==> src/rtl/alu4_req_arbiter.sv <==
`default_nettype none
// ============================================================================
// Module      : alu4_req_arbiter
// Description : Shares one combinational alu4 datapath between two requesters.
//               Each requester issues an op/A/B command over a valid/ready
//               handshake. Grants use round-robin priority. The ALU operands
//               are driven from registers, and the ALU result and flags are
//               returned on a single response channel tagged with the
//               requester id.
// Ports       : clk, rst                     clock, sync active-high reset
//               r0_*_i / r0_ready_o          requester 0 command channel
//               r1_*_i / r1_ready_o          requester 1 command channel
//               alu_a_o/alu_b_o/alu_op_o     registered operands to alu4
//               alu_result/carry/zero_i      combinational outputs of alu4
//               rsp_*_o / rsp_ready_i        response channel
//               grant_cnt0_o/grant_cnt1_o    per-port grant counters
// Options     : ALU4_ARB_STATS_EN - builds the saturating grant counters.
//               When it is undefined, both counters read 0.
// Revision    : 1.0 - initial release
// ============================================================================
module alu4_req_arbiter #(
    parameter int DATA_W = 4,
    parameter int OP_W   = 3,
    parameter int CNT_W  = 8
) (
    input  logic              clk,
    input  logic              rst,
    input  logic              r0_valid_i,
    input  logic [OP_W-1:0]   r0_op_i,
    input  logic [DATA_W-1:0] r0_a_i,
    input  logic [DATA_W-1:0] r0_b_i,
    output logic              r0_ready_o,
    input  logic              r1_valid_i,
    input  logic [OP_W-1:0]   r1_op_i,
    input  logic [DATA_W-1:0] r1_a_i,
    input  logic [DATA_W-1:0] r1_b_i,
    output logic              r1_ready_o,
    output logic [DATA_W-1:0] alu_a_o,
    output logic [DATA_W-1:0] alu_b_o,
    output logic [OP_W-1:0]   alu_op_o,
    input  logic [DATA_W-1:0] alu_result_i,
    input  logic              alu_carry_i,
    input  logic              alu_zero_i,
    output logic              rsp_valid_o,
    input  logic              rsp_ready_i,
    output logic              rsp_id_o,
    output logic [DATA_W-1:0] rsp_result_o,
    output logic              rsp_carry_o,
    output logic              rsp_zero_o,
    output logic [CNT_W-1:0]  grant_cnt0_o,
    output logic [CNT_W-1:0]  grant_cnt1_o
);

    typedef enum logic [1:0] {
        ST_IDLE = 2'd0,
        ST_EXEC = 2'd1,
        ST_RESP = 2'd2
    } state_t;

    state_t              state_q, state_d;
    logic                last_grant_q;
    logic                id_q;
    logic [DATA_W-1:0]   alu_a_q, alu_b_q;
    logic [OP_W-1:0]     alu_op_q;
    logic                rsp_valid_q;
    logic [DATA_W-1:0]   rsp_result_q;
    logic                rsp_carry_q, rsp_zero_q;
    logic                grant0, grant1;

    // Next-state and grant decode. Port 0 wins when it is the only requester,
    // or on a tie when port 1 was granted last.
    always_comb begin
        state_d = state_q;
        grant0  = 1'b0;
        grant1  = 1'b0;
        case (state_q)
            ST_IDLE: begin
                if (r0_valid_i && (!r1_valid_i || last_grant_q)) begin
                    grant0 = 1'b1;
                end else if (r1_valid_i) begin
                    grant1 = 1'b1;
                end
                if (grant0 || grant1) begin
                    state_d = ST_EXEC;
                end
            end
            ST_EXEC: state_d = ST_RESP;
            ST_RESP: begin
                if (rsp_ready_i) begin
                    state_d = ST_IDLE;
                end
            end
            default: state_d = ST_IDLE;
        endcase
    end

    // Ready is masked during reset so no requester believes it was accepted
    // by a cycle that the reset throws away.
    assign r0_ready_o = grant0 & ~rst;
    assign r1_ready_o = grant1 & ~rst;

    always_ff @(posedge clk) begin
        if (rst) begin
            state_q      <= ST_IDLE;
            last_grant_q <= 1'b1;
            id_q         <= 1'b0;
            alu_a_q      <= '0;
            alu_b_q      <= '0;
            alu_op_q     <= '0;
            rsp_valid_q  <= 1'b0;
            rsp_result_q <= '0;
            rsp_carry_q  <= 1'b0;
            rsp_zero_q   <= 1'b0;
        end else begin
            state_q <= state_d;
            if (grant0) begin
                alu_a_q      <= r0_a_i;
                alu_b_q      <= r0_b_i;
                alu_op_q     <= r0_op_i;
                id_q         <= 1'b0;
                last_grant_q <= 1'b0;
            end else if (grant1) begin
                alu_a_q      <= r1_a_i;
                alu_b_q      <= r1_b_i;
                alu_op_q     <= r1_op_i;
                id_q         <= 1'b1;
                last_grant_q <= 1'b1;
            end
            // The operands have been stable for a full cycle in EXEC, so the
            // ALU outputs are settled and can be captured.
            if (state_q == ST_EXEC) begin
                rsp_result_q <= alu_result_i;
                rsp_carry_q  <= alu_carry_i;
                rsp_zero_q   <= alu_zero_i;
                rsp_valid_q  <= 1'b1;
            end else if (state_q == ST_RESP && rsp_ready_i) begin
                rsp_valid_q  <= 1'b0;
            end
        end
    end

    assign alu_a_o      = alu_a_q;
    assign alu_b_o      = alu_b_q;
    assign alu_op_o     = alu_op_q;
    assign rsp_valid_o  = rsp_valid_q;
    assign rsp_id_o     = id_q;
    assign rsp_result_o = rsp_result_q;
    assign rsp_carry_o  = rsp_carry_q;
    assign rsp_zero_o   = rsp_zero_q;

`ifdef ALU4_ARB_STATS_EN
    localparam logic [CNT_W-1:0] C_CNT_MAX = '1;

    logic [CNT_W-1:0] grant_cnt0_q, grant_cnt1_q;

    // Saturating counters: once at all-ones they stay there until reset.
    always_ff @(posedge clk) begin
        if (rst) begin
            grant_cnt0_q <= '0;
            grant_cnt1_q <= '0;
        end else begin
            if (grant0 && grant_cnt0_q != C_CNT_MAX) begin
                grant_cnt0_q <= grant_cnt0_q + CNT_W'(1);
            end
            if (grant1 && grant_cnt1_q != C_CNT_MAX) begin
                grant_cnt1_q <= grant_cnt1_q + CNT_W'(1);
            end
        end
    end

    assign grant_cnt0_o = grant_cnt0_q;
    assign grant_cnt1_o = grant_cnt1_q;
`else
    assign grant_cnt0_o = '0;
    assign grant_cnt1_o = '0;
`endif

endmodule
`default_nettype wire

==> config.mk <==
export PLATFORM = ihp-sg13g2
export DESIGN_NAME = alu4_req_arbiter
export DESIGN_NICKNAME = d
export VERILOG_FILES = /design/src/rtl/alu4_req_arbiter.sv
export SDC_FILE = /design/constraint.sdc
export NUM_CORES = 1
export LEC_CHECK = 0
export BUFFER_PORTS_ARGS = -buffer_cell sg13g2_buf_4
export CAP_MARGIN = 20
export CORE_UTILIZATION = 40
export CTS_CLUSTER_SIZE = 7
export DETAILED_ROUTE_END_ITERATION = 10
export GPL_ROUTABILITY_DRIVEN = 1
export PLACE_DENSITY = 0.81
export SKIP_LAST_GASP = 1
export SYNTH_ARGS = -nofsm -noshare
export SYNTH_HDL_FRONTEND = slang
export SYNTH_SLANG_ARGS = --single-unit
==> constraint.sdc <==
create_clock -name clk -period 2.08 [get_ports clk]
set_clock_uncertainty 0.1 [all_clocks]
set_input_delay 0.208 -clock clk [delete_from_list [all_inputs] [get_ports clk]]
set_output_delay 0.208 -clock clk [all_outputs]
set_load 0.005 [all_outputs]
==> reports/qor.csv, run 1 <==
metric,value,unit
wl,4.94,mm
cp_num_buf_inv,1,
r2r_cells,6,
grt_first_pass_wirelength,7.56,mm
synth_simple_gate_area_share,15.4,%
postCtsSetupBuffers,0,
synth-seq-cells,22,
slew_headroom,85.6,%
end_kind,primary output,
period_needed,1.41,ns
nets,246,
die_x,107,um
drt-metal2-wl,2.90,mm
initial_core_util,42.4,%
synth.distinct_cells,20,
synth_top_cells_by_count,"nand2_1, dfrbpq_1, a21oi_1, buf_1",
grt_pass1_vias,1111,
status,"complete, no violations",
drtIter0Drc,55,
ys_top_cells_by_area,"dfrbpq_1, a21oi_1, nand2_1, a221oi_1, buf_1",
hold_viol,0,
grt_max_degree,9,
use_metal3,8.67,%
ir_drop,2740,uV
synth_compound_area_share,18.8,%
route.metal4.wl,83,um
fill_cells,267,
hold_buffers,0,
synthFlopType,dfrbpq_1,
slew_violations,0,
cts_tree,built,
antenna_found_initial,0,
setup_violations,0,
grt_use_total,6.31,%
tns,0,ns
netlist_instances,133,
io_buffers,53,
rsz0062_at_grt,no,
postSynthAreaPerCell,15.4,um^2
maxCapViolCount,0,
insertion_delay,0.19,ns
drv_fanout,0,
clkTransAtPathRegs,0.05,ns
path_depth,4,
synth-xor-area-share,0,%
seq_area_frac_synth,52.6,%
vias_per_cell,5.14,
yosysMostFrequentCell,nand2_1,
critPathKind,reg -> out,
core.rowCount,18,
critical_path.max_stage_delay,0.27,ns
htreeDepth,2,
wire_per_inst,23.2,um
metal2_usage,17.7,%
ctsRootBufferMaster,buf_4,
dr.pass1.iters,4,
grt_overflow_total,0,
period_share,67.6,%
num_antenna_cells,0,
hold_path.class,in -> reg,
ys_warn_count,1,
worst-path-max-fanout,7,
grt_use_metal4,0,%
drc,0,
synth_comb_area_leader,compound AO/OA/AOI/OAI gates,
yosysTopAreaCellShare,52.6,%
vias,1094,
dieArea,11400,um^2
cts_buffers,5,
synth.mux.area_fraction,0,%
wl_metal3,1.95,mm
ctsResizeCount,0,
p_leak,131,nW
ant_nets,0,
critPathLaunchType,register,
max_freq,711,MHz
path_cells,"nor2_2, nand3_1, nor2_1, buf_4",
routabilityCongestion,0.507,
final_area,3020,um^2
clk_path_buf_depth,2,
syn_area,2050,um^2
n_tap_cell,0,
grt-busiest-layer,Metal2,
drive_above_1_share,28.2,%
cellPowerDensity,331,nW/um^2
worst_pin_slew,0.361,ns
die_y,107,um
hpwl,4.29,mm
clock_sinks,22,
required,1.77,ns
crit_family,simple AND/OR/NAND/NOR gates,
holdPathStages,3,
cp.arrival,1.10,ns
yosys.area.top_type,dfrbpq_1,
placed_area,2940,um^2
slowest_stage,nand3_1,
ioPinCount,70,
core_area,4830,um^2
areaGrowthSynthToFinish,47.7,%
[tightest hold or removal path, delay by kind of cell]
family                 cells  cell delay [ns]
and+or+nand+nor            1             0.03
buffers and inverters      1             0.06
AOI/OAI and AO/OA          1             0.05
[metal layers]
metal   share of wire [%]  up-vias
Metal5               0.20        -
Metal4                1.7        8
Metal3                 39       34
Metal2                 59      481
Metal1                  -      571
[flip-flops by register name, indices dropped and copies added (netlist names)]
register / flops
alu_a_o: 4
alu_b_o: 4
alu_op_o: 3
last_grant_q: 1
rsp_carry_o: 1
rsp_id_o: 1
rsp_result_o: 4
rsp_valid_o: 1
rsp_zero_o: 1
state_q: 2
[cells in the final DEF, fill, tap and decap left out]
master and count:
a221oi_1 11, buf_1 8, nand3_1 2, o21ai_1 2
and3_1 1, nand2b_1 3, tielo 16, and3_2 1
nand2_1 24, a21oi_1 20, nor2_1 2, tiehi 22
buf_4 58, a21o_1 2, nor2b_1 3, inv_1 13
nor3_1 2, nor2_2 1, dfrbpq_1 22
[metrics by stage]
stage                     instances  hold WS, ns  util, %  worst slack, ns  total power [W]
final                           213       0.0875     62.6            0.673          0.00100
after global routing            213       0.0719     62.6            0.540          0.00105
after CTS                       213       0.0817     62.6            0.652          0.00100
after detailed placement        206        0.184     60.8            0.714         0.000822
after global placement          206        0.190     60.8            0.784         0.000814
after floorplan                 169        0.172        -             1.10         0.000728
[area by class of cell]
class	count	area, um^2	area share, %
Clock inverter	2	10.9	0.360
Sequential cell	22	1080	35.6
Tie cell	38	276	9.12
Timing Repair Buffer	61	827	27.4
Inverter	11	59.9	1.98
Clock buffer	5	72.6	2.40
Multi-Input combinational cell	74	700	23.2
[path summary, 6_finish.rpt]
| path | from | end | slack [ns] |
|---|---|---|---|
| max | state_q[1] | r0_ready_o | 0.67 |
| min | alu_result_i[2] | rsp_result_o[2] | 0.09 |
| max reg2reg | state_q[1] | alu_a_o[0] | 0.73 |
| min reg2reg | rsp_id_o | rsp_id_o | 0.20 |
[cell families after synthesis]
kind of cell / count (synthesis)
other: 2
AO/OA/AOI/OAI: 35
AND/OR/NAND/NOR: 39
flip-flops: 22
buffers and inverters: 35
[where the power goes]
part	switching, W	internal, W
registers	0.0000169	0.000622
clock network	0.0000939	0.0000915
logic	0.0000797	0.0000963
Note: power is estimated with default switching activity, not from simulation.
==> run 2, diff against run 1 <==
==> constraint.sdc (replaced) <==
create_clock -name clk -period 1.3 [get_ports clk]
set_clock_uncertainty 0.1 [all_clocks]
set_input_delay 0.13 -clock clk [delete_from_list [all_inputs] [get_ports clk]]
set_output_delay 0.13 -clock clk [all_outputs]
set_load 0.005 [all_outputs]
==> run 2 against run 1 <==
- core utilization rose by 1.2 points
- first-iteration DRC count fell by 13%
- clock power rose by 61%
- sequential share of layout area fell by 0.69 points
- sequential cell count did not move
- hold slack got worse by 0.077 ns
- critical path depth did not move
- wire length rose by 0.93%
- via count fell by 1.2%
- power rose by 62%
- register-to-register slack got worse by 0.65 ns
- largest cell class unchanged
- largest power group unchanged
==> reports/qor.csv, run 2 (synthesis gave the netlist of run 1 again) <==
metric,value,unit
status,"complete, no violations",
placed_area,2970,um^2
slew_headroom,84.1,%
worst_pin_slew,0.399,ns
grt_use_total,6.31,%
hpwl,4.26,mm
period_needed,1.22,ns
dr.pass1.iters,4,
nets,250,
required,1.25,ns
grt_pass1_vias,1156,
routabilityCongestion,0.511,
period_share,93.6,%
vias_per_cell,4.98,
dieArea,11400,um^2
grt_max_degree,9,
cts_tree,built,
htreeDepth,2,
critPathKind,reg -> reg,
core.rowCount,18,
die_y,107,um
vias,1081,
maxCapViolCount,0,
fill_cells,254,
clk_path_buf_depth,2,
p_leak,131,nW
tns,0,ns
drv_fanout,0,
antenna_found_initial,0,
end_kind,register,
setup_slack,0.0836,ns
critPathLaunchType,register,
initial_core_util,42.4,%
die_x,107,um
insertion_delay,0.19,ns
hold_viol,0,
areaGrowthSynthToFinish,50.6,%
clock_sinks,22,
ir_drop,3440,uV
max_freq,822,MHz
drtIter0Drc,48,
wire_per_inst,23.0,um
final_core_utilization,63.8,%
grt_first_pass_wirelength,7.53,mm
ctsRootBufferMaster,buf_4,
drive_above_1_share,29.5,%
cellPowerDensity,524,nW/um^2
wl,4.99,mm
hold_path.class,in -> reg,
final_area,3080,um^2
seq_area,1080,um^2
ctsResizeCount,0,
multiInputGateArea,700,um^2
hold-worst-slack,0.0107,ns
rsz0062_at_grt,no,
setup_violations,0,
worst-path-max-fanout,8,
most-common-layout-cells,"buf_4, nand2_1, dfrbpq_1, tiehi, a21oi_1",
slew_violations,0,
io_buffers,53,
ioPinCount,70,
n_tap_cell,0,
grt_overflow_total,0,
drc,0,
cp.arrival,1.16,ns
cts_buffers,5,
core_area,4830,um^2
place_ws,0.0770,ns
final_common_cell,buf_4,
num_antenna_cells,0,
clkTransAtPathRegs,0.05,ns
ant_nets,0,
run 2: changes by cell type in the layout (fill, tap and decap cells not counted):
cell           delta
buf_2             +3
buf_1             -1
buf_8             +1
dlygate4sd3_1     +1
run 2: cell type report:
type                    count  area share [%]
clock buffers               5            2.35
multi-input cells          74            22.7
flip-flops and latches     22            34.9
clock inverters             2           0.353
tie cells                  38            8.94
inverters                  11            1.94
repair buffers             65            28.8
run 2: metrics by stage:
step / instances / total power [W]
after detailed placement: 207 / 0.00133
after CTS: 216 / 0.00162
after global routing: 217 / 0.00169
final: 217 / 0.00162
after floorplan: 169 / 0.00117
after global placement: 207 / 0.00131
run 2: repair_timing:
item / CTS / global route
endpoints found under the setup margin: 1 / 0
hold buffers: 0 / 1
endpoints found under the hold margin: 0 / 1
setup buffers: 2 / 0
run 2: worst paths after layout:
check | cells past startpoint | startpoint | to | slack (ns)
hold / removal | 3 | r1_a_i[1] | alu_a_o[1] | 0.01
hold reg to reg | 2 | rsp_result_o[3] | rsp_result_o[3] | 0.20
setup reg to reg | 4 | state_q[1] | alu_op_o[2] | 0.08
setup / recovery | 4 | state_q[1] | alu_op_o[2] | 0.08
run 2: power by group:
group          internal (W)  total, W  switching (W)
combinational      0.000167  0.000297       0.000129
clock              0.000146  0.000297       0.000151
sequential         0.000996   0.00102      0.0000276
run 2: worst max-delay path: stages, from the launching register on:
cell and delay (ns):
dfrbpq_1 0.23, nor2_2 0.14, o21ai_1 0.24, buf_1 0.17, a221oi_1 0.19
run 2: metal layers:
layer	vias to the layer above	routed length [um]	track usage [%]
Metal3	21	2020	9.16
Metal4	0	64	0
Metal2	481	2900	17.1
Metal1	579	-	-
Metal5	-	0	0
==> run 3, diff against run 2 <==
--- a/config.mk
+++ b/config.mk
@@ -8,6 +8,7 @@
 export BUFFER_PORTS_ARGS = -buffer_cell sg13g2_buf_4
 export CAP_MARGIN = 20
 export CORE_UTILIZATION = 40
+export CTS_BUF_LIST = sg13g2_buf_8 sg13g2_buf_16
 export CTS_CLUSTER_SIZE = 7
 export DETAILED_ROUTE_END_ITERATION = 10
 export GPL_ROUTABILITY_DRIVEN = 1
==> run 3 against run 2 <==
- non-clock buffer count shrank 1
- critical path type unchanged
- power is 10% higher
- sequential power is essentially flat
- global-route usage did not move
- clock power is 54% higher
- largest power group unchanged
- setup slack improved by 0.0091 ns
- sequential cell count is the same
- cell area up 1.2%
- sequential share of layout area fell by 0.41 points
- core utilization rose by 0.75 points
- die area unchanged
==> reports/qor.csv, run 3 (synthesis gave the netlist of run 1 again) <==
metric,value,unit
slew_violations,0,
core_area,4830,um^2
use_metal3,9.52,%
cp.arrival,1.10,ns
clk_path_buf_depth,2,
critPathLaunchType,register,
grt_use_total,6.31,%
drv_fanout,0,
seq_power_share,57.7,%
slowest_stage,o21ai_1,
hold-worst-slack,0.0629,ns
antenna_found_initial,0,
cts_buffers,5,
period_needed,1.21,ns
die_y,107,um
ctsResizeCount,0,
dp.cells,207,
final_core_utilization,64.6,%
placed_area,2970,um^2
maxCapViolCount,0,
drc,0,
drt-metal2-wl,2.82,mm
clkTransAtPathRegs,0.03,ns
worst_pin_slew,0.402,ns
multiInputGateArea,700,um^2
io_buffers,53,
insertion_delay,0.14,ns
critical_path.max_stage_delay,0.24,ns
dr.pass1.iters,4,
metal2_usage,16.6,%
hold_viol,0,
vias_per_cell,4.96,
end_kind,register,
fill_cells,249,
wl,4.92,mm
nets,249,
vias,1071,
core.rowCount,18,
dieArea,11400,um^2
slew_headroom,84.0,%
tns,0,ns
intPower,0.00146,W
rsz0062_at_grt,no,
hold_buffers,0,
setup_violations,0,
status,"complete, no violations",
ioPinCount,70,
htreeDepth,2,
hpwl,4.26,mm
drtIter0Drc,47,
ir_drop,3690,uV
ant_nets,0,
num_antenna_cells,0,
clock_sinks,22,
areaGrowthSynthToFinish,52.3,%
n_tap_cell,0,
grt_max_degree,9,
wl_metal3,2.02,mm
hold_path.class,in -> reg,
p_sw_share,18.2,%
period_share,92.9,%
grt_pass1_vias,1144,
initial_core_util,42.4,%
most-common-layout-cells,"buf_4, nand2_1, dfrbpq_1, tiehi, a21oi_1",
cts_tree,built,
critPathKind,reg -> reg,
grt-busiest-layer,Metal2,
drive_above_1_share,30.1,%
ctsRootBufferMaster,buf_8,
cellPowerDensity,570,nW/um^2
path_cells,"nor2_2, o21ai_1, buf_1, a221oi_1",
grt_first_pass_wirelength,7.48,mm
postCtsSetupBuffers,0,
power.switching,0.000324,W
final_common_cell,buf_4,
grt_overflow_total,0,
seq_area,1080,um^2
power_frac_comb,16.6,%
die_x,107,um
required,1.19,ns
p_leak,131,nW
grt_use_metal4,0,%
route.metal4.wl,70,um
routabilityCongestion,0.511,
layoutNonFillerInstCount,216,
wire_per_inst,22.8,um
worst-path-max-fanout,8,
max_freq,828,MHz
power.share.clock,25.7,%
final_area,3120,um^2
run 3: cell types whose count changed in the layout (fill, tap and decap cells not counted), sizes merged:
cell and change:
dlygate4sd3 -1
run 3: final timing paths:
check / cells past startpoint / end / start / slack, ns
setup / recovery: 4 / alu_op_o[2] / state_q[1] / 0.09
hold / removal: 3 / alu_op_o[1] / r1_op_i[1] / 0.06
setup reg to reg: 4 / alu_op_o[2] / state_q[1] / 0.09
hold reg to reg: 2 / rsp_result_o[3] / rsp_result_o[3] / 0.20
run 3: metal layers:
metal   vias up  part of all wire, %
Metal1      576                    -
Metal2      471                   57
Metal3       24                   41
Metal4        0                  1.4
Metal5        -                    0
run 3: final cells by class:
class	count	share of cell area, %
Clock buffer	5	3.78
Timing Repair Buffer	64	28.1
Clock inverter	2	0.349
Tie cell	38	8.84
Multi-Input combinational cell	74	22.4
Sequential cell	22	34.5
Inverter	11	1.92
run 3: per-stage QoR:
step	setup slack, ns	power, W
floorplan	0.318	0.00117
global placement	0.143	0.00131
detailed placement	0.0770	0.00133
CTS	0.0322	0.00179
global route	0.00897	0.00186
finish	0.0927	0.00178
run 3: worst max-delay path, delay by kind of cell (launching register included):
family	cells	cell delay (ns)
and+or+nand+nor	1	0.14
DFF	1	0.22
AOI/OAI and AO/OA	2	0.43
buffers and inverters	1	0.17
run 3: power groups by stage:
stage / Clock (W) / Sequential, W / Combinational [W]
floorplan: 0 / 0.00103 / 0.000137
global placement: 0 / 0.00103 / 0.000283
detailed placement: 0 / 0.00103 / 0.000290
CTS: 0.000467 / 0.00103 / 0.000291
global route: 0.000497 / 0.00103 / 0.000328
finish: 0.000457 / 0.00103 / 0.000296
